**config.mk**
```make
export PLATFORM = asap7
export DESIGN_NAME = relobi_mux
export DESIGN_NICKNAME = d
export VERILOG_FILES = /design/src/rtl/relobi_pkg.sv /design/src/rtl/relobi_tmr_fifo_idx.sv /design/src/rtl/relobi_mux.sv
export SDC_FILE = /design/constraint.sdc
export NUM_CORES = 1
export LEC_CHECK = 0
export ABC_AREA = 1
export BUFFER_PORTS_ARGS = -buffer_cell BUFx2_ASAP7_75t_R
export CORE_ASPECT_RATIO = 0.6
export CORE_MARGIN = 0.5
export CORE_UTILIZATION = 45
export CORNER = TC
export CTS_CLUSTER_SIZE = 30
export DETAILED_ROUTE_END_ITERATION = 10
export PLACE_DENSITY = 0.92
export SLEW_MARGIN = 10
export SYNTH_ARGS = -nofsm -noshare
export SYNTH_HDL_FRONTEND = slang
export SYNTH_HIERARCHICAL = 1
export SYNTH_MINIMUM_KEEP_SIZE = 0
export SYNTH_SLANG_ARGS = --single-unit
export TNS_END_PERCENT = 50
```
**constraint.sdc**
```tcl
# times in ps, capacitances in fF
create_clock -name clk_i -period 965 [get_ports clk_i]
set_input_delay 193 -clock clk_i [delete_from_list [all_inputs] [get_ports clk_i]]
set_output_delay 193 -clock clk_i [all_outputs]
set_load 1 [all_outputs]
```
**src/rtl/relobi_pkg.sv**
```systemverilog
// relobi_pkg: shared types for the reliable-OBI N:1 multiplexer.
//   obi_cfg_t           : OBI feature switches (UseRReady, Integrity).
//   relobi_*_t          : request/response channel structs; the handshake
//                         signals req/gnt/rvalid/rready carry 3 TMR copies.
//   idx_width()         : index width for n entries (at least 1 bit).
package relobi_pkg;

  typedef struct packed {
    logic UseRReady;
    logic Integrity;
  } obi_cfg_t;

  localparam obi_cfg_t ObiDefaultConfig = '{UseRReady: 1'b1, Integrity: 1'b0};

  typedef struct packed {
    logic [31:0] addr;
    logic        we;
    logic [3:0]  be;
    logic [31:0] wdata;
  } relobi_a_chan_t;

  typedef struct packed {
    logic exokay;
  } relobi_r_optional_t;

  typedef struct packed {
    logic [31:0]        rdata;
    logic               err;
    relobi_r_optional_t r_optional;
  } relobi_r_chan_t;

  typedef struct packed {
    relobi_a_chan_t a;
    logic [2:0]     req;
    logic [2:0]     rready;
  } relobi_req_t;

  typedef struct packed {
    relobi_r_chan_t r;
    logic [2:0]     gnt;
    logic [2:0]     rvalid;
  } relobi_rsp_t;

  function automatic int idx_width(input int n);
    return (n > 1) ? $clog2(n) : 1;
  endfunction

endpackage

```
**src/rtl/relobi_tmr_fifo_idx.sv**
```systemverilog
// relobi_tmr_fifo_idx: triplicated FIFO of source-port indices.
//   Each copy computes its own next pointers/count/storage; the concatenated
//   next state is majority-voted and the voted value is written to all three
//   copies, so a single upset copy is scrubbed on the next edge.
// Ports:
//   clk, rst    clock, async active-high reset (FIFO emptied)
//   push, data  per-copy push strobe and index
//   pop         per-copy pop strobe
//   head        per-copy head entry
//   full, empty per-copy status from the registered count
//   fault       any disagreement between the copies' next state
module relobi_tmr_fifo_idx
  import relobi_pkg::*;
#(
  parameter int Depth = 2,
  parameter int DataW = 1
) (
  input  logic                   clk,
  input  logic                   rst,
  input  logic [2:0]             push,
  input  logic [2:0][DataW-1:0]  data,
  input  logic [2:0]             pop,
  output logic [2:0][DataW-1:0]  head,
  output logic [2:0]             full,
  output logic [2:0]             empty,
  output logic                   fault
);

  localparam int PtrW = idx_width(Depth);
  localparam int CntW = PtrW + 1;
  localparam int StW  = Depth*DataW + 2*PtrW + CntW;

  typedef logic [PtrW-1:0]               ptr_t;
  typedef logic [CntW-1:0]               cnt_t;
  typedef logic [Depth-1:0][DataW-1:0]   mem_t;

  mem_t [2:0] mem_q, mem_d;
  ptr_t [2:0] wptr_q, wptr_d, rptr_q, rptr_d;
  cnt_t [2:0] cnt_q, cnt_d;
  logic [2:0] push_ok, pop_ok;

  logic [2:0][StW-1:0] st_d;
  logic [StW-1:0]      st_v;
  mem_t                mem_v;
  ptr_t                wptr_v, rptr_v;
  cnt_t                cnt_v;

  function automatic ptr_t ptr_inc(input ptr_t p);
    return (p == ptr_t'(Depth-1)) ? '0 : p + 1'b1;
  endfunction

  always_comb begin
    for (int k = 0; k < 3; k++) begin
      full[k]    = (cnt_q[k] == cnt_t'(Depth));
      empty[k]   = (cnt_q[k] == '0);
      head[k]    = mem_q[k][rptr_q[k]];
      push_ok[k] = push[k] & ~full[k];
      pop_ok[k]  = pop[k] & ~empty[k];

      mem_d[k] = mem_q[k];
      if (push_ok[k]) mem_d[k][wptr_q[k]] = data[k];
      wptr_d[k] = push_ok[k] ? ptr_inc(wptr_q[k]) : wptr_q[k];
      rptr_d[k] = pop_ok[k]  ? ptr_inc(rptr_q[k]) : rptr_q[k];

      cnt_d[k] = cnt_q[k];
      if (push_ok[k] & ~pop_ok[k])      cnt_d[k] = cnt_q[k] + 1'b1;
      else if (pop_ok[k] & ~push_ok[k]) cnt_d[k] = cnt_q[k] - 1'b1;

      st_d[k] = {mem_d[k], wptr_d[k], rptr_d[k], cnt_d[k]};
    end
  end

  assign st_v  = (st_d[0] & st_d[1]) | (st_d[0] & st_d[2]) | (st_d[1] & st_d[2]);
  assign {mem_v, wptr_v, rptr_v, cnt_v} = st_v;
  assign fault = |((st_d[0] ^ st_d[1]) | (st_d[0] ^ st_d[2]));

  always_ff @(posedge clk or posedge rst) begin
    if (rst) begin
      mem_q  <= '0;
      wptr_q <= '0;
      rptr_q <= '0;
      cnt_q  <= '0;
    end else begin
      mem_q  <= {3{mem_v}};
      wptr_q <= {3{wptr_v}};
      rptr_q <= {3{rptr_v}};
      cnt_q  <= {3{cnt_v}};
    end
  end

endmodule

```
**src/rtl/relobi_mux.sv**
```systemverilog
// relobi_mux: reliable-OBI N:1 multiplexer with TMR handshakes and state.
//   Each TMR copy k arbitrates round-robin on req[k] of all ports, forwards
//   the winner's req[k] (blocked when its FIFO copy is full) and returns gnt[k]
//   to the winner only. The address channel follows the voted winner. Source
//   indices are queued in a TMR FIFO to route in-order responses back.
// Ports:
//   clk_i, rst_i     clock, async active-high reset
//   sbr_ports_req_i  subordinate-side requests  (req/rready: 3 copies)
//   sbr_ports_rsp_o  subordinate-side responses (gnt/rvalid: 3 copies)
//   mgr_port_req_o   merged request to the manager side
//   mgr_port_rsp_i   merged response from the manager side
//   fault_o          [0] copy disagreement, [1] rvalid with no outstanding txn
module relobi_mux
  import relobi_pkg::*;
#(
  parameter obi_cfg_t ObiCfg       = ObiDefaultConfig,
  parameter type      obi_req_t    = relobi_req_t,
  parameter type      obi_rsp_t    = relobi_rsp_t,
  parameter type      obi_r_chan_t = relobi_r_chan_t,
  parameter int       NumSbrPorts  = 2,
  parameter int       NumMaxTrans  = 2
) (
  input  logic     clk_i,
  input  logic     rst_i,
  input  obi_req_t sbr_ports_req_i [NumSbrPorts],
  output obi_rsp_t sbr_ports_rsp_o [NumSbrPorts],
  output obi_req_t mgr_port_req_o,
  input  obi_rsp_t mgr_port_rsp_i,
  output logic [1:0] fault_o
);

  localparam int SelW = idx_width(NumSbrPorts);
  localparam int StW  = 2*SelW + 1;
  typedef logic [SelW-1:0] relobi_mux_sel_t;

  if (ObiCfg.Integrity) begin : g_no_integrity
    $fatal(1, "relobi_mux: Integrity is not supported");
  end
  if (NumSbrPorts < 2) begin : g_bad_ports
    $fatal(1, "relobi_mux: NumSbrPorts must be at least 2");
  end
  if (NumMaxTrans < 1) begin : g_bad_trans
    $fatal(1, "relobi_mux: NumMaxTrans must be at least 1");
  end

  relobi_mux_sel_t [2:0] rr_q, rr_d, lock_idx_q, lock_idx_d, win, head;
  logic [2:0]            lock_q, lock_d, mgr_req, hs, pop, full, empty, rready;
  relobi_mux_sel_t       win_voted, rr_v, lock_idx_v;
  logic                  lock_v, win_mis, st_mis, fifo_fault;
  logic [2:0][StW-1:0]   st_d;
  logic [StW-1:0]        st_v;
  obi_r_chan_t           r_fan;

  // Scan downward so the nearest requester after rr_q is the last to assign.
  always_comb begin
    relobi_mux_sel_t cand;
    for (int k = 0; k < 3; k++) begin
      win[k] = rr_q[k];
      for (int i = NumSbrPorts; i >= 1; i--) begin
        cand = relobi_mux_sel_t'((int'(rr_q[k]) + i) % NumSbrPorts);
        if (sbr_ports_req_i[cand].req[k]) win[k] = cand;
      end
      if (lock_q[k]) win[k] = lock_idx_q[k];
    end
  end

  assign win_voted = (win[0] & win[1]) | (win[0] & win[2]) | (win[1] & win[2]);
  assign win_mis   = |((win[0] ^ win[1]) | (win[0] ^ win[2]));

  always_comb begin
    for (int k = 0; k < 3; k++) begin
      mgr_req[k] = sbr_ports_req_i[win[k]].req[k] & ~full[k];
      hs[k]      = mgr_req[k] & mgr_port_rsp_i.gnt[k];
      rready[k]  = ObiCfg.UseRReady ? sbr_ports_req_i[head[k]].rready[k] : 1'b1;
      pop[k]     = mgr_port_rsp_i.rvalid[k] & rready[k] & ~empty[k];
    end
  end

  always_comb begin
    mgr_port_req_o        = '0;
    mgr_port_req_o.a      = sbr_ports_req_i[win_voted].a;
    mgr_port_req_o.req    = mgr_req;
    mgr_port_req_o.rready = rready;
  end

  assign r_fan = mgr_port_rsp_i.r;

  always_comb begin
    for (int p = 0; p < NumSbrPorts; p++) begin
      sbr_ports_rsp_o[p]   = '0;
      sbr_ports_rsp_o[p].r = r_fan;
      for (int k = 0; k < 3; k++) begin
        sbr_ports_rsp_o[p].gnt[k]    = hs[k] & (win[k] == relobi_mux_sel_t'(p));
        sbr_ports_rsp_o[p].rvalid[k] = mgr_port_rsp_i.rvalid[k] & ~empty[k] &
                                       (head[k] == relobi_mux_sel_t'(p));
      end
    end
  end

  // Lock holds the winner while a forwarded request waits for gnt.
  always_comb begin
    for (int k = 0; k < 3; k++) begin
      rr_d[k]       = rr_q[k];
      lock_d[k]     = lock_q[k];
      lock_idx_d[k] = lock_idx_q[k];
      if (hs[k]) begin
        rr_d[k]   = win[k];
        lock_d[k] = 1'b0;
      end else if (mgr_req[k]) begin
        lock_d[k]     = 1'b1;
        lock_idx_d[k] = win[k];
      end
      st_d[k] = {rr_d[k], lock_d[k], lock_idx_d[k]};
    end
  end

  assign st_v   = (st_d[0] & st_d[1]) | (st_d[0] & st_d[2]) | (st_d[1] & st_d[2]);
  assign {rr_v, lock_v, lock_idx_v} = st_v;
  assign st_mis = |((st_d[0] ^ st_d[1]) | (st_d[0] ^ st_d[2]));

  always_ff @(posedge clk_i or posedge rst_i) begin
    if (rst_i) begin
      rr_q       <= {3{relobi_mux_sel_t'(NumSbrPorts-1)}};
      lock_q     <= '0;
      lock_idx_q <= '0;
    end else begin
      rr_q       <= {3{rr_v}};
      lock_q     <= {3{lock_v}};
      lock_idx_q <= {3{lock_idx_v}};
    end
  end

  relobi_tmr_fifo_idx #(
    .Depth (NumMaxTrans),
    .DataW (SelW)
  ) i_fifo (
    .clk   (clk_i),
    .rst   (rst_i),
    .push  (hs),
    .data  (win),
    .pop   (pop),
    .head  (head),
    .full  (full),
    .empty (empty),
    .fault (fifo_fault)
  );

  assign fault_o = {|(mgr_port_rsp_i.rvalid & empty), win_mis | st_mis | fifo_fault};

endmodule

```
-- Word-level counts from Yosys, hierarchy flattened
Cells that the tools add are included.
- register bits after elaboration: 9
- bits of input ports: 192
- output and inout bits: 157
- word-level logic and storage cells: 184
- $add $sub $neg: 6
- order comparisons: 10
- eq/ne operators: 1
- multiplexer cells: 69
- bitwise operators: 85
- reduce and logical (&&, ||, !) cells: 5
- operator list (operator ; count):
    $mux W75 ; 3
    $mux W6 ; 9
    $and A1 B1 Y1 ; 42
    $mux W1 ; 35
    $and A6 B6 Y6 ; 3
    $mux W2 ; 9
    $or A6 B6 Y6 ; 3
    $mux W5 ; 3
    $ge A2 B2 Y1 const B ; 7
    $not A1 Y2 ; 7
    $and A3 B3 Y3 ; 4
    $mux W4 ; 3
    $not A1 Y1 ; 12
    $xor A6 B6 Y6 ; 2
    $mux W3 ; 3
    $or A3 B3 Y3 ; 3
    $bwmux W2 ; 3
    $reduce_or A3 Y1 ; 2
    $reduce_or A6 Y1 ; 1
    $xor A3 B3 Y3 ; 2
    $or A1 B1 Y1 ; 5
    $add A1 B1 Y1 const B ; 4
    $lt A1 B2 Y1 const B ; 2
    $add A2 B1 Y2 const B ; 1
    other kinds (7) ; 8

-- Depth between registers and ports, before layout
Gate-level depths: netlist (run 1).
- word-level depth: 23
- gate-level depth with buffers: 19
- mapped depth without buffers: 17

-- By module
Netlist (run 1), hierarchy kept.
- modules (own cells, without submodules) (module ; times used ; cells each ; area each (um2) ; sequential area each (um2)):
    relobi_mux ; 1 ; 433 ; 35.823 ; 1.137
    relobi_tmr_fifo_idx ; 1 ; 139 ; 15.674 ; 2.274

-- Worst setup path after synthesis (run 1)
Ideal clock, no wire load.
- kind: input port to output port
- start: input sbr_ports_req_i[80] in the netlist's numbering
- end: output fault_o[0]
- arrival time: 515.5 ps
- data required time: 772.0 ps
- setup slack: 256.5 ps
- stages on the path: 16
- path through: INVx1 -> OAI21x1 -> OAI21x1 -> AOI21x1 -> NAND3x2 -> INVx1 -> OAI21x1 -> BUFx4f -> XOR2x2 -> OAI21x1 -> OAI21x1 -> NOR2x1 -> NAND2x2 -> OR3x1 -> AOI21x1 -> NAND2x2
- RTL lines (what ; RTL line ; source):
    start, declared ; relobi_mux.sv:25 ; input obi_req_t sbr_ports_req_i [NumSbrPorts],
    end, declared ; relobi_mux.sv:29 ; output logic [1:0] fault_o

==> report_table.html, run 1 <==
<table>
<tr><th>Metric</th><th>Value</th></tr>
<tr><th colspan="2">Worst hold path</th></tr>
<tr><td>Worst min-delay path class</td><td>reg2reg</td></tr>
<tr><td>Min-delay src</td><td>lock_idx_q[2]$_DFF_PP0_</td></tr>
<tr><th colspan="2">STA</th></tr>
<tr><td>Post-Route Hold Slack</td><td>104 ps</td></tr>
<tr><td>Sum of negative setup slack</td><td>0 ps</td></tr>
<tr><td>Max Clock Skew</td><td>1.77 ps</td></tr>
<tr><td>Tcrit/Tclk final</td><td>0.823</td></tr>
<tr><td>Min cycle time layout</td><td>about 790 ps</td></tr>
<tr><td>Final hold violation count</td><td>0</td></tr>
<tr><td>Slew at the pin with the worst max-slew slack</td><td>212 ps</td></tr>
<tr><td>Unrepaired setup endpoints after global routing</td><td>false</td></tr>
<tr><td>Final setup violating endpoints</td><td>0</td></tr>
<tr><td>Max Slew Vio Count</td><td>0</td></tr>
<tr><td>Relative slew margins</td><td>0.337</td></tr>
<tr><td>Achievable Freq</td><td>1260 MHz</td></tr>
<tr><th colspan="2">Yosys</th></tr>
<tr><td>Fraction of post-synthesis cell area in the top cell type by area</td><td>0.158</td></tr>
<tr><td>Largest area contributor in the synthesized netlist</td><td>NOR2x1</td></tr>
<tr><td>Post-synthesis instance area</td><td>51.5 sq um</td></tr>
<tr><td>Share of synthesized area occupied by flip-flops and latches</td><td>0.0663</td></tr>
<tr><td>Gate count after technology mapping</td><td>572</td></tr>
<tr><td>Main area contributors after synthesis</td><td>NOR2x1 16%, AO21x1 13%, BUFx2 12%</td></tr>
<tr><td>Count of yosys warnings during synthesis</td><td>33</td></tr>
<tr><td>Distinct cell type count after synthesis</td><td>30</td></tr>
<tr><td>Avg Synthesized Cell Area</td><td>0.0900 sq um</td></tr>
<tr><td>Flip-flop and latch count after synthesis</td><td>9</td></tr>
<tr><th colspan="2">Power and ir drop</th></tr>
<tr><td>Pint</td><td>0.000235 W</td></tr>
<tr><td>NetSw</td><td>about 0.00028 W</td></tr>
<tr><td>Comb pwr share</td><td>0.914</td></tr>
<tr><td>Peak ir drop on the vdd network</td><td>2.52 mV</td></tr>
<tr><td>Power Dens Cells</td><td>7990 nW/um^2</td></tr>
<tr><td>Switching part of the total power</td><td>0.542</td></tr>
<tr><td>Leakage power</td><td>49.6 nW</td></tr>
<tr><td>Reg power frac</td><td>0.064</td></tr>
<tr><td>Overall power of the completed layout</td><td>0.000514 W</td></tr>
<tr><td>Clock power share</td><td>0.021</td></tr>
<tr><th colspan="2">Placement</th></tr>
<tr><td>IO buf count</td><td>246</td></tr>
<tr><td>HPWL reported at the end of detailed placement</td><td>roughly 1.3 mm</td></tr>
<tr><td>Final Wtd Congestion</td><td>about 0.63</td></tr>
<tr><td>Post-place instance area</td><td>63.9 sq um</td></tr>
<tr><th colspan="2">Drt</th></tr>
<tr><td>Routed via count divided by cell count</td><td>6.35</td></tr>
<tr><td>Number of iterations in the first detailed-routing pass</td><td>4</td></tr>
<tr><td>Detail-routed net length per standard cell</td><td>1.82 um</td></tr>
<tr><td>Residual antenna-violating net count after detailed routing</td><td>0</td></tr>
<tr><td>Detailed Route WL</td><td>1.44 mm</td></tr>
<tr><td>Number of DRC violations after detailed-routing iteration 0</td><td>between 90 and 100</td></tr>
<tr><td>DRC</td><td>0</td></tr>
<tr><td>Routed vias</td><td>just over 5k</td></tr>
<tr><th colspan="2">CTS</th></tr>
<tr><td>Clock Latency Late Sink</td><td>48 ps</td></tr>
<tr><td>Count of instances resized after the clock tree is built</td><td>0</td></tr>
<tr><td>Number of clock buffers inserted by TritonCTS</td><td>3</td></tr>
<tr><td># hold bufs at CTS</td><td>0</td></tr>
<tr><td>Root buffer cell</td><td>BUFx4</td></tr>
<tr><td>Total clock sinks</td><td>9</td></tr>
<tr><td>Post-CTS setup buffers</td><td>0</td></tr>
<tr><td>H-tree depth</td><td>1</td></tr>
<tr><td>CTS tree</td><td>done</td></tr>
<tr><td>Clock buffer depth</td><td>2</td></tr>
<tr><td>Clock transition time at the flip-flop clock pins of the worst setup and hold paths</td><td>14 ps</td></tr>
<tr><th colspan="2">Cells and area</th></tr>
<tr><td>Fraction of final layout cells with drive strength greater than 1</td><td>0.415</td></tr>
<tr><td>Leading cell type in the layout, fill and taps excluded</td><td>BUFx2</td></tr>
<tr><td>Utilization after layout</td><td>0.577</td></tr>
<tr><td>Multi-input logic area</td><td>between 30 and 40 sq um</td></tr>
<tr><td>Number of fill cells in the layout</td><td>roughly 640</td></tr>
<tr><td>Antenna Cells</td><td>0</td></tr>
<tr><td>Commonest non-fill, non-tap cells in the layout</td><td>247 x BUFx2, 115 x INVx1, 93 x NOR2x1, 79 x AO21x1, 42 x OAI21x1</td></tr>
<tr><td>Seq. cell area</td><td>3.41 sq um</td></tr>
<tr><td>Final instance area</td><td>roughly 64 sq um</td></tr>
<tr><td>Synthesis-to-layout area growth</td><td>24.9%</td></tr>
<tr><td>Final layout net count</td><td>925</td></tr>
<tr><th colspan="2">Worst setup path</th></tr>
<tr><td>Endpoint required time on the critical path</td><td>a little under 800 ps</td></tr>
<tr><td>Beginning of the worst register-to-register path</td><td>i_fifo/cnt_q[5]$_DFF_PP0_</td></tr>
<tr><td>Setup slack on the worst flop-to-flop path</td><td>509 ps</td></tr>
<tr><td>Dominant cell type by count on the critical path</td><td>OAI21x1</td></tr>
<tr><td>Destination of the critical timing path</td><td>fault_o[0]</td></tr>
<tr><td>Critical path type</td><td>in2out</td></tr>
<tr><td>Crit Path Max Fanout</td><td>10</td></tr>
<tr><td>Library cell contributing the largest single delay on the critical path</td><td>XOR2x2</td></tr>
<tr><td>Crit-path leading delay family</td><td>compound AO/OA/AOI/OAI gates</td></tr>
<tr><td>Count of cell instances traversed by the critical path</td><td>17</td></tr>
<tr><td>Launch point of the worst path</td><td>sbr_ports_req_i[80]</td></tr>
<tr><td>Number of cells on the worst reg-to-reg path</td><td>9</td></tr>
<tr><td>Startpoint kind of the worst setup timing path</td><td>primary input</td></tr>
<tr><td>CP max stage delay</td><td>51 ps</td></tr>
<tr><td>Worst setup EP type</td><td>primary output</td></tr>
<tr><td>CP Data Arrival Time</td><td>602 ps</td></tr>
<tr><td>Ordered list of cells on the worst path</td><td>BUFx2, INVx1, OAI21x1, OAI21x1, AOI21x1, NAND3x2, INVx1, OAI21x1, XOR2x2, OAI21x1, OAI21x1, NOR2x1, NAND2x2, OR3x1, AOI21x1, NAND2x2, BUFx2</td></tr>
<tr><td>Number of buffers and inverters on the critical path</td><td>4</td></tr>
<tr><td>Endpoint of the most critical register-to-register path</td><td>i_fifo/wptr_q[2]$_DFF_PP0_</td></tr>
<tr><th colspan="2">Status</th></tr>
<tr><td>Status</td><td>finished clean</td></tr>
<tr><th colspan="2">Global route</th></tr>
<tr><td>Largest net degree at the start of global routing</td><td>49</td></tr>
<tr><td>Overall overflow remaining after global route</td><td>0</td></tr>
<tr><td>Wire length of the first global-routing pass</td><td>2.15 mm</td></tr>
<tr><td>Via count of the first global-routing pass</td><td>~4.6k</td></tr>
<tr><td>Aggregate global-route resource usage</td><td>0.125</td></tr>
<tr><th colspan="2">Floorplan</th></tr>
<tr><td>Core Footprint</td><td>112 sq um</td></tr>
<tr><td>Starting utilization of the core area</td><td>0.462</td></tr>
<tr><td>Die outline area</td><td>between 100 and 150 sq um</td></tr>
<tr><td>Height of the chip</td><td>9.29 um</td></tr>
<tr><td>Number of rows in the core area</td><td>30</td></tr>
<tr><td># IOs</td><td>about 350</td></tr>
<tr><td>Horizontal extent of the die</td><td>14.8 um</td></tr>
<tr><th colspan="2">Job</th></tr>
<tr><td>Number of maximum-capacitance constraint violations</td><td>0</td></tr>
</table>
[cell usage after synthesis]
| library cell | instances |
|---|---|
| INVx1 | 115 |
| OA22x2 | 1 |
| XOR2x1 | 1 |
| DFFASRHQNx1 | 9 |
| NAND3x1 | 7 |
| INVx2 | 5 |
| AO21x1 | 79 |
| TIEHIx1 | 2 |
| OA21x2 | 4 |
| BUFx10 | 1 |
| NOR2x1 | 93 |
| NAND2x2 | 5 |
| OAI21x1 | 42 |
| MAJx2 | 9 |
| AND2x2 | 5 |
| BUFx2 | 84 |
| NAND2x1 | 32 |
| BUFx4f | 2 |
| BUFx3 | 10 |
| BUFx6f | 3 |
| AND3x1 | 11 |
| AOI21x1 | 26 |
| INVx4 | 2 |
| AOI22x1 | 1 |
| OR3x1 | 2 |
| XOR2x2 | 12 |
| INVx8 | 1 |
| AO22x1 | 1 |
| NAND3x2 | 1 |
| NOR2x2 | 6 |
[registers in the layout, indices dropped and copies added, names as in the netlist]
name           count
rr_q               1
i_fifo/mem_q       2
lock_q             1
lock_idx_q         1
i_fifo/wptr_q      1
i_fifo/rptr_q      1
i_fifo/cnt_q       2
[area by class of cell]
class | instances | share of cell area
multi-input combinational | 338 | 0.536
tie | 9 | 0.00612
timing repair buffer | 249 | 0.284
inverter | 123 | 0.0877
sequential | 9 | 0.0530
tap | 60 | 0.0272
clock buffer | 4 | 0.00589
[routing by layer]
| metal | vias up | routed length [um] | GRT usage |
|---|---|---|---|
| M7 | - | 0 | 0 |
| M3 | 446 | 498 | 0.183 |
| M1 | 1986 | - | - |
| M5 | 82 | 196 | 0.0932 |
| M4 | 216 | 283 | 0.0646 |
| M6 | 4 | 41 | 0.0367 |
| M2 | 2294 | 422 | 0.266 |
[worst min-delay path, delay by kind of cell, from the launching register on]
family,cells,cell delay [ps]
flip-flops,1,73
adder cells (fa/ha/maj),1,27
AO/OA/AOI/OAI,1,16
[cells by family after synthesis]
logic type               Yosys count  synth area share
AO/OA/AOI/OAI                    154             0.304
XOR/XNOR                          13            0.0408
adder cells (fa/ha/maj)            9            0.0229
buffers and inverters            223             0.262
flip-flops                         9            0.0663
other                              2           0.00170
AND/OR/NAND/NOR                  162             0.302
[power by group through the flow]
stage                     Clock [W]  Combinational, W  Sequential [W]
final                     0.0000108          0.000470       0.0000331
after global routing      0.0000112          0.000493       0.0000337
after CTS                 0.0000108          0.000471       0.0000330
after detailed placement          0          0.000470       0.0000332
after global placement            0          0.000466       0.0000330
after floorplan                   0          0.000382       0.0000220
[worst min-delay path by stage]
| stage | slack (ps) | depth (start not counted) | to |
|---|---|---|---|
| 2_1_floorplan | 95 | 2 | lock_idx_q[2]$_DFF_PP0_ |
| 4_1_cts | 104 | 2 | lock_idx_q[2]$_DFF_PP0_ |
| 3_5_place_dp | 104 | 2 | lock_idx_q[2]$_DFF_PP0_ |
| 6_report | 104 | 2 | lock_idx_q[2]$_DFF_PP0_ |
| 3_3_place_gp | 102 | 2 | lock_idx_q[2]$_DFF_PP0_ |
| 5_1_grt | 107 | 2 | lock_idx_q[2]$_DFF_PP0_ |
[through the flow]
stage	instances	setup WS [ps]
5_1_grt	792	151
2_1_floorplan	579	256
3_5_place_dp	788	174
6_report	792	170
4_1_cts	792	173
3_3_place_gp	788	182
(Power assumes the default switching activity.)
==> run 2, diff against run 1 <==
- CORE_UTILIZATION: 45 -> 42
- PLACE_DENSITY: 0.92 -> 0.87
- clock period: 965 -> 780 ps (I/O delays scaled with it)
==> run 2 against run 1 <==
Global-route usage shrank 0.77 points. Worst hold slack gained 2.2 ps. Cell count up 0.51%. Largest power group unchanged. Routed wire length increased by 0.97%. First-iteration DRC count fell by 35%. Largest cell class unchanged. Critical path depth did not move.
==> report_table.html, run 2 (same netlist as run 1, synthesis figures left out) <==
<table>
<tr><th>Metric</th><th>Value</th></tr>
<tr><th colspan="2">Status</th></tr>
<tr><td>Status</td><td>finished clean</td></tr>
<tr><th colspan="2">Placement</th></tr>
<tr><td>Place WS</td><td>59.7 ps (-114 ps)</td></tr>
<tr><td>IO buf count</td><td>246 (unchanged)</td></tr>
<tr><td>Final Wtd Congestion</td><td>0.609 (-3.4%)</td></tr>
<tr><td>HPWL reported at the end of detailed placement</td><td>1.31 mm (+0.26%)</td></tr>
<tr><th colspan="2">Cells and area</th></tr>
<tr><td>Synthesis-to-layout area growth</td><td>25.5%</td></tr>
<tr><td>Registers with the most flip-flops</td><td>i_fifo/cnt_q: 2 flops, i_fifo/mem_q: 2 flops</td></tr>
<tr><td>Antenna Cells</td><td>0 (unchanged)</td></tr>
<tr><td>Fraction of final layout cells with drive strength greater than 1</td><td>0.417 (+0.00159)</td></tr>
<tr><td>Number of fill cells in the layout</td><td>712 (+11%)</td></tr>
<tr><td>Seq. cell area</td><td>3.41 sq um (unchanged)</td></tr>
<tr><td>Commonest non-fill, non-tap cells in the layout</td><td>247 x BUFx2, 115 x INVx1, 93 x NOR2x1, 79 x AO21x1, 42 x OAI21x1</td></tr>
<tr><td>Leading cell type in the layout, fill and taps excluded</td><td>BUFx2</td></tr>
<tr><td>Final layout net count</td><td>927 (+0.22%)</td></tr>
<tr><td>Multi-input logic area</td><td>34.5 sq um (unchanged)</td></tr>
<tr><th colspan="2">STA</th></tr>
<tr><td>Post-layout worst setup margin</td><td>47.1 ps (-123 ps)</td></tr>
<tr><td>Max Clock Skew</td><td>1.47 ps (-0.300 ps)</td></tr>
<tr><td>Slew at the pin with the worst max-slew slack</td><td>172 ps (-40.6 ps)</td></tr>
<tr><td>Tcrit/Tclk final</td><td>0.940</td></tr>
<tr><td>Final setup violating endpoints</td><td>0 (unchanged)</td></tr>
<tr><td>Unrepaired setup endpoints after global routing</td><td>false</td></tr>
<tr><td>Max Slew Vio Count</td><td>0 (unchanged)</td></tr>
<tr><td>Relative slew margins</td><td>0.464 (+0.127)</td></tr>
<tr><td>Final hold violation count</td><td>0 (unchanged)</td></tr>
<tr><td>Sum of negative setup slack</td><td>0 ps (unchanged)</td></tr>
<tr><td>Achievable Freq</td><td>1360 MHz</td></tr>
<tr><td>Min cycle time layout</td><td>733 ps</td></tr>
<tr><th colspan="2">CTS</th></tr>
<tr><td>H-tree depth</td><td>1 (unchanged)</td></tr>
<tr><td>Post-CTS setup buffers</td><td>0 (unchanged)</td></tr>
<tr><td># hold bufs at CTS</td><td>0 (unchanged)</td></tr>
<tr><td>Clock buffer depth</td><td>2 (unchanged)</td></tr>
<tr><td>Clock transition time at the flip-flop clock pins of the worst setup and hold paths</td><td>14 ps (about the same)</td></tr>
<tr><td>Count of instances resized after the clock tree is built</td><td>0 (unchanged)</td></tr>
<tr><td>CTS tree</td><td>done</td></tr>
<tr><td>Number of clock buffers inserted by TritonCTS</td><td>3 (unchanged)</td></tr>
<tr><td>Clock Latency Late Sink</td><td>47 ps (about the same)</td></tr>
<tr><td>Root buffer cell</td><td>BUFx4</td></tr>
<tr><td>Total clock sinks</td><td>9 (unchanged)</td></tr>
<tr><th colspan="2">Worst setup path</th></tr>
<tr><td>Endpoint required time on the critical path</td><td>624 ps (-148 ps)</td></tr>
<tr><td>Launch point of the worst path</td><td>lock_q[0]$_DFF_PP0_</td></tr>
<tr><td>Endpoint of the most critical register-to-register path</td><td>i_fifo/wptr_q[2]$_DFF_PP0_</td></tr>
<tr><td>Setup slack on the worst flop-to-flop path</td><td>348 ps (-161 ps)</td></tr>
<tr><td>Beginning of the worst register-to-register path</td><td>rr_q[2]$_DFF_PP1_</td></tr>
<tr><td>Crit Path Max Fanout</td><td>10 (unchanged)</td></tr>
<tr><td>Startpoint kind of the worst setup timing path</td><td>flop</td></tr>
<tr><td>Worst setup EP type</td><td>primary output</td></tr>
<tr><td>CP Data Arrival Time</td><td>577 ps (-25 ps)</td></tr>
<tr><td>Number of cells on the worst reg-to-reg path</td><td>10 (+1)</td></tr>
<tr><td>Critical path type</td><td>reg2out</td></tr>
<tr><th colspan="2">Drt</th></tr>
<tr><td>Total M3 wirelength after detailed routing</td><td>503 um (+1.0%)</td></tr>
<tr><td>Residual antenna-violating net count after detailed routing</td><td>0 (unchanged)</td></tr>
<tr><td>Number of DRC violations after detailed-routing iteration 0</td><td>64 (-35%)</td></tr>
<tr><td>DRC</td><td>0 (unchanged)</td></tr>
<tr><td>Detailed Route WL</td><td>1.46 mm (+0.97%)</td></tr>
<tr><td>DRT M2 WL</td><td>476 um (+13%)</td></tr>
<tr><td>Routed length on M4</td><td>273 um (-3.5%)</td></tr>
<tr><td>Number of iterations in the first detailed-routing pass</td><td>2 (-2)</td></tr>
<tr><td>Detail-routed net length per standard cell</td><td>1.83 um (+0.46%)</td></tr>
<tr><td>Routed vias</td><td>4970 (-1.2%)</td></tr>
<tr><td>Routed via count divided by cell count</td><td>6.24 (-1.7%)</td></tr>
<tr><th colspan="2">Worst hold path</th></tr>
<tr><td>Min-delay src</td><td>lock_idx_q[2]$_DFF_PP0_</td></tr>
<tr><td>End of the worst hold path</td><td>lock_idx_q[2]$_DFF_PP0_</td></tr>
<tr><td>Hold Path Cell Cnt</td><td>2 (unchanged)</td></tr>
<tr><td>Worst min-delay path class</td><td>reg2reg</td></tr>
<tr><th colspan="2">Floorplan</th></tr>
<tr><td>Horizontal extent of the die</td><td>15.3 um (+3.3%)</td></tr>
<tr><td>Starting utilization of the core area</td><td>0.433 (-0.0285)</td></tr>
<tr><td>Die outline area</td><td>146 sq um (+6.5%)</td></tr>
<tr><td>Core Footprint</td><td>119 sq um (+6.6%)</td></tr>
<tr><td>Number of rows in the core area</td><td>31 (+3.3%)</td></tr>
<tr><td>Height of the chip</td><td>9.58 um (+3.1%)</td></tr>
<tr><td># IOs</td><td>349 (unchanged)</td></tr>
<tr><th colspan="2">Global route</th></tr>
<tr><td>Largest net degree at the start of global routing</td><td>43 (-12%)</td></tr>
<tr><td>Overall overflow remaining after global route</td><td>0 (unchanged)</td></tr>
<tr><td>Aggregate global-route resource usage</td><td>0.117 (-0.00774)</td></tr>
<tr><td>Via count of the first global-routing pass</td><td>4570 (+0.066%)</td></tr>
<tr><td>Wire length of the first global-routing pass</td><td>2.16 mm (+0.37%)</td></tr>
<tr><th colspan="2">Power and ir drop</th></tr>
<tr><td>Leakage power</td><td>50.0 nW (+0.70%)</td></tr>
<tr><td>Power Dens Cells</td><td>9860 nW/um^2 (+23%)</td></tr>
<tr><td>Peak ir drop on the vdd network</td><td>2.51 mV (-0.34%)</td></tr>
<tr><th colspan="2">Job</th></tr>
<tr><td>Number of maximum-capacitance constraint violations</td><td>0 (unchanged)</td></tr>
</table>
[run 2: cell count changes in the layout (fill, tap and decap cells not counted), sizes merged]
| cell | change |
|---|---|
| BUF | +2 |
[run 2: final cells by class]
class / instances / area share
multi-input combinational: 338 / 0.534
timing repair buffer: 251 / 0.286
inverter: 123 / 0.0873
sequential: 9 / 0.0528
tap: 62 / 0.0280
tie: 9 / 0.00609
clock buffer: 4 / 0.00587
[run 2: metal layers]
metal / vias to the layer above / share of wire / global-route usage
M4: 206 / 0.19 / 0.0621
M7: - / 0 / 0
M6: 2 / 0.028 / 0.0350
M2: 2303 / 0.33 / 0.261
M3: 403 / 0.35 / 0.178
M5: 67 / 0.11 / 0.0624
M1: 1989 / - / -
[run 2: worst max-delay path by stage]
stage	end	slack, ps	cells past startpoint
finish	fault_o[0]	47	17
CTS	fault_o[0]	51	17
global placement	fault_o[0]	68	17
floorplan	fault_o[0]	145	16
global route	fault_o[0]	24	18
detailed placement	fault_o[0]	60	18
[run 2: critical path: stages, from the launching register on]
cell         delay [ps]
DFFASRHQNx1         102
NOR2x2               45
INVx4                19
OAI21x1              32
AOI21x1              32
NAND3x2              20
INVx1                28
OAI21x1              51
NAND2x1              31
OAI21x1              21
OAI21x1              18
NAND2x1              12
NOR2x1               16
NAND2x2              10
OR3x1                33
AOI21x1              21
NAND2x2              10
BUFx2                20
[run 2: through the flow]
step                utilization  power (W)  instance area, sq um  std cells  hold slack [ps]
CTS                       0.543   0.000638                  64.6        796              104
global route              0.543   0.000667                  64.6        796              108
floorplan                     -   0.000499                  51.8        579             95.1
global placement          0.540   0.000620                  64.2        792              102
detailed placement        0.540   0.000624                  64.2        792              104
finish                    0.543   0.000637                  64.6        796              106
[run 2: power breakdown]
part | switching [W] | internal [W]
sequential | 0.0000187 | 0.0000208
clock | 0.00000501 | 0.00000814
combinational | 0.000321 | 0.000263
==> run 3, diff against run 2 <==
==> constraint.sdc (replaced) <==
# times in ps, capacitances in fF
create_clock -name clk_i -period 780 [get_ports clk_i]
set_input_delay 0 -clock clk_i [delete_from_list [all_inputs] [get_ports clk_i]]
set_output_delay 0 -clock clk_i [all_outputs]
set_load 1 [all_outputs]
==> run 3 against run 2 <==
Critical path depth decreased by 1. Count of clock-buffer cells in the layout unchanged. Routed wire length down 0.14%. Worst hold slack worse by 110 ps. Clock power increased by 8%. Sequential share of layout area hardly changed. Combinational power is 0.9% lower. Die area unchanged. Global-route usage up 0.054 points. Fmax up 24%. Critical endpoint unchanged. Largest cell class unchanged.
==> report_table.html, run 3 (same netlist as run 1, synthesis figures left out) <==
<table>
<tr><th>Metric</th><th>Value</th></tr>
<tr><th colspan="2">Status</th></tr>
<tr><td>Status</td><td>finished clean</td></tr>
<tr><th colspan="2">Global route</th></tr>
<tr><td>Overall overflow remaining after global route</td><td>0 (unchanged)</td></tr>
<tr><td>Largest net degree at the start of global routing</td><td>66 (+53%)</td></tr>
<tr><td>Aggregate global-route resource usage</td><td>0.118 (+0.000544)</td></tr>
<tr><td>Via count of the first global-routing pass</td><td>4519 (-1.1%)</td></tr>
<tr><td>Wire length of the first global-routing pass</td><td>2.15 mm (-0.32%)</td></tr>
<tr><th colspan="2">STA</th></tr>
<tr><td>Slew at the pin with the worst max-slew slack</td><td>185 ps (+13.2 ps)</td></tr>
<tr><td>Relative slew margins</td><td>0.423 (-0.0412)</td></tr>
<tr><td>Unrepaired setup endpoints after global routing</td><td>false</td></tr>
<tr><td>Tcrit/Tclk final</td><td>0.760 (-0.179)</td></tr>
<tr><td>Final hold violation count</td><td>0 (unchanged)</td></tr>
<tr><td>Max Clock Skew</td><td>1.51 ps (+0.0425 ps)</td></tr>
<tr><td>Final setup violating endpoints</td><td>0 (unchanged)</td></tr>
<tr><td>Min cycle time layout</td><td>593 ps (-140 ps)</td></tr>
<tr><td>Max Slew Vio Count</td><td>0 (unchanged)</td></tr>
<tr><td>Achievable Freq</td><td>1690 MHz (+24%)</td></tr>
<tr><td>Sum of negative setup slack</td><td>0 ps (unchanged)</td></tr>
<tr><th colspan="2">Placement</th></tr>
<tr><td>HPWL reported at the end of detailed placement</td><td>1.30 mm (-1.3%)</td></tr>
<tr><td>Post-place instance area</td><td>64.0 sq um (-0.41%)</td></tr>
<tr><td>Final Wtd Congestion</td><td>0.600 (-1.5%)</td></tr>
<tr><td>IO buf count</td><td>246 (unchanged)</td></tr>
<tr><th colspan="2">Worst hold path</th></tr>
<tr><td>Worst min-delay path class</td><td>in2out</td></tr>
<tr><td>Min-delay src</td><td>mgr_port_rsp_i[10]</td></tr>
<tr><td>Hold Path Cell Cnt</td><td>0 (-2)</td></tr>
<tr><td>End of the worst hold path</td><td>sbr_ports_rsp_o[10]</td></tr>
<tr><th colspan="2">Cells and area</th></tr>
<tr><td>Leading cell type in the layout, fill and taps excluded</td><td>BUFx2</td></tr>
<tr><td>Fraction of final layout cells with drive strength greater than 1</td><td>0.418 (+0.000793)</td></tr>
<tr><td>Number of fill cells in the layout</td><td>689 (-3.2%)</td></tr>
<tr><td>Synthesis-to-layout area growth</td><td>25.5% (about the same)</td></tr>
<tr><td>Seq. cell area</td><td>3.41 sq um (unchanged)</td></tr>
<tr><td>Multi-input logic area</td><td>34.5 sq um (unchanged)</td></tr>
<tr><td>Final layout net count</td><td>928 (+0.11%)</td></tr>
<tr><td>Commonest non-fill, non-tap cells in the layout</td><td>251 x BUFx2, 115 x INVx1, 93 x NOR2x1, 79 x AO21x1, 42 x OAI21x1</td></tr>
<tr><td>Registers with the most flip-flops</td><td>i_fifo/cnt_q: 2 flops, i_fifo/mem_q: 2 flops</td></tr>
<tr><td>Final instance area</td><td>64.6 sq um (about the same)</td></tr>
<tr><td>Antenna Cells</td><td>0 (unchanged)</td></tr>
<tr><th colspan="2">Power and ir drop</th></tr>
<tr><td>Power Dens Cells</td><td>9800 nW/um^2 (-0.65%)</td></tr>
<tr><td>Leakage power</td><td>49.9 nW (-0.15%)</td></tr>
<tr><td>Peak ir drop on the vdd network</td><td>3.27 mV (+30%)</td></tr>
<tr><td>Overall power of the completed layout</td><td>0.000633 W (-0.60%)</td></tr>
<tr><th colspan="2">CTS</th></tr>
<tr><td>Root buffer cell</td><td>BUFx4</td></tr>
<tr><td>Clock Latency Late Sink</td><td>48 ps (about the same)</td></tr>
<tr><td>H-tree depth</td><td>1 (unchanged)</td></tr>
<tr><td>Total clock sinks</td><td>9 (unchanged)</td></tr>
<tr><td>Post-CTS setup buffers</td><td>0 (unchanged)</td></tr>
<tr><td>Number of clock buffers inserted by TritonCTS</td><td>3 (unchanged)</td></tr>
<tr><td>Clock buffer depth</td><td>2 (unchanged)</td></tr>
<tr><td>CTS tree</td><td>done</td></tr>
<tr><td>Clock transition time at the flip-flop clock pins of the worst setup and hold paths</td><td>17 ps (+2 ps)</td></tr>
<tr><th colspan="2">Worst setup path</th></tr>
<tr><td>Critical path type</td><td>reg2out</td></tr>
<tr><td>Crit Path Max Fanout</td><td>10 (unchanged)</td></tr>
<tr><td>Number of cells on the worst reg-to-reg path</td><td>9 (-1)</td></tr>
<tr><td>Beginning of the worst register-to-register path</td><td>i_fifo/cnt_q[5]$_DFF_PP0_</td></tr>
<tr><td>Endpoint of the most critical register-to-register path</td><td>i_fifo/wptr_q[2]$_DFF_PP0_</td></tr>
<tr><td>Worst setup EP type</td><td>primary output</td></tr>
<tr><td>Startpoint kind of the worst setup timing path</td><td>flop</td></tr>
<tr><td>Endpoint required time on the critical path</td><td>780 ps (+156 ps)</td></tr>
<tr><td>CP Data Arrival Time</td><td>593 ps (+16 ps)</td></tr>
<tr><td>Setup slack on the worst flop-to-flop path</td><td>334 ps (-13 ps)</td></tr>
<tr><th colspan="2">Floorplan</th></tr>
<tr><td># IOs</td><td>349 (unchanged)</td></tr>
<tr><td>Core Footprint</td><td>119 sq um (unchanged)</td></tr>
<tr><td>Die outline area</td><td>146 sq um (unchanged)</td></tr>
<tr><td>Height of the chip</td><td>9.58 um (unchanged)</td></tr>
<tr><td>Starting utilization of the core area</td><td>0.433 (unchanged)</td></tr>
<tr><td>Number of rows in the core area</td><td>31 (unchanged)</td></tr>
<tr><td>Horizontal extent of the die</td><td>15.3 um (unchanged)</td></tr>
<tr><th colspan="2">Drt</th></tr>
<tr><td>Residual antenna-violating net count after detailed routing</td><td>0 (unchanged)</td></tr>
<tr><td>Number of iterations in the first detailed-routing pass</td><td>2 (unchanged)</td></tr>
<tr><td>Routed via count divided by cell count</td><td>6.32 (+1.2%)</td></tr>
<tr><td>DRC</td><td>0 (unchanged)</td></tr>
<tr><td>Routed vias</td><td>5035 (+1.3%)</td></tr>
<tr><td>Number of DRC violations after detailed-routing iteration 0</td><td>96 (+50%)</td></tr>
<tr><td>Detailed Route WL</td><td>1.45 mm (-0.14%)</td></tr>
<tr><td>Detail-routed net length per standard cell</td><td>1.82 um (-0.26%)</td></tr>
<tr><th colspan="2">Job</th></tr>
<tr><td>Number of maximum-capacitance constraint violations</td><td>0 (unchanged)</td></tr>
</table>
## run 3: worst max-delay path, stage by stage (launching register included)
cell	delay, ps
DFFASRHQNx1	94
INVx1	40
NAND2x1	37
INVx1	41
AOI21x1	36
NAND3x2	21
INVx1	27
OAI21x1	50
XOR2x2	51
OAI21x1	16
OAI21x1	14
NOR2x1	18
NAND2x2	11
OR3x1	34
AOI21x1	21
NAND2x2	10
BUFx2	20
## run 3: worst max path at each step
stage	start	end	slack (ps)	cells past startpoint
2_1_floorplan	i_fifo/cnt_q[4]$_DFF_PP0_	fault_o[0]	340	16
3_3_place_gp	i_fifo/cnt_q[5]$_DFF_PP0_	fault_o[0]	257	16
3_5_place_dp	i_fifo/cnt_q[5]$_DFF_PP0_	fault_o[0]	245	16
4_1_cts	i_fifo/cnt_q[5]$_DFF_PP0_	fault_o[0]	189	16
5_1_grt	i_fifo/cnt_q[5]$_DFF_PP0_	fault_o[0]	161	17
6_report	i_fifo/cnt_q[5]$_DFF_PP0_	fault_o[0]	187	16
## run 3: power breakdown
part	total, W	switching [W]	internal [W]
logic	0.000579	0.000318	0.000261
clock network	0.0000141	0.00000594	0.00000816
registers	0.0000400	0.0000192	0.0000208
total	0.000633	0.000343	0.000290
## run 3: timing repair
| item | 4_1_cts | 5_1_grt |
|---|---|---|
| resized for setup | 0 | 0 |
| endpoints found under the hold margin | 9 | 0 |
| hold buffers | 4 | 0 |
## run 3: layout make-up
type                       instances  share of cell area
tap                               62              0.0280
clock buffer                       4             0.00587
timing repair buffer             252               0.286
inverter                         123              0.0873
sequential                         9              0.0528
tie                                9             0.00609
multi-input combinational        338               0.533
## run 3: per-stage QoR
step | cells | hold WS (ps) | setup WS (ps) | utilization
finish | 797 | 0.0309 | 187 | 0.544
global route | 797 | 0.0347 | 161 | 0.544
CTS | 797 | 0.0300 | 189 | 0.544
detailed placement | 789 | 0.0300 | 245 | 0.538
global placement | 789 | 0.0300 | 257 | 0.538
floorplan | 579 | -14.0 | 340 | -
## run 3: per-layer routing
layer	global-route usage	up-vias	routed length, um
M1	-	1992	-
M2	0.258	2339	484
M3	0.183	422	506
M4	0.0634	210	266
M5	0.0601	70	154
M6	0.0350	2	42
M7	0	-	0
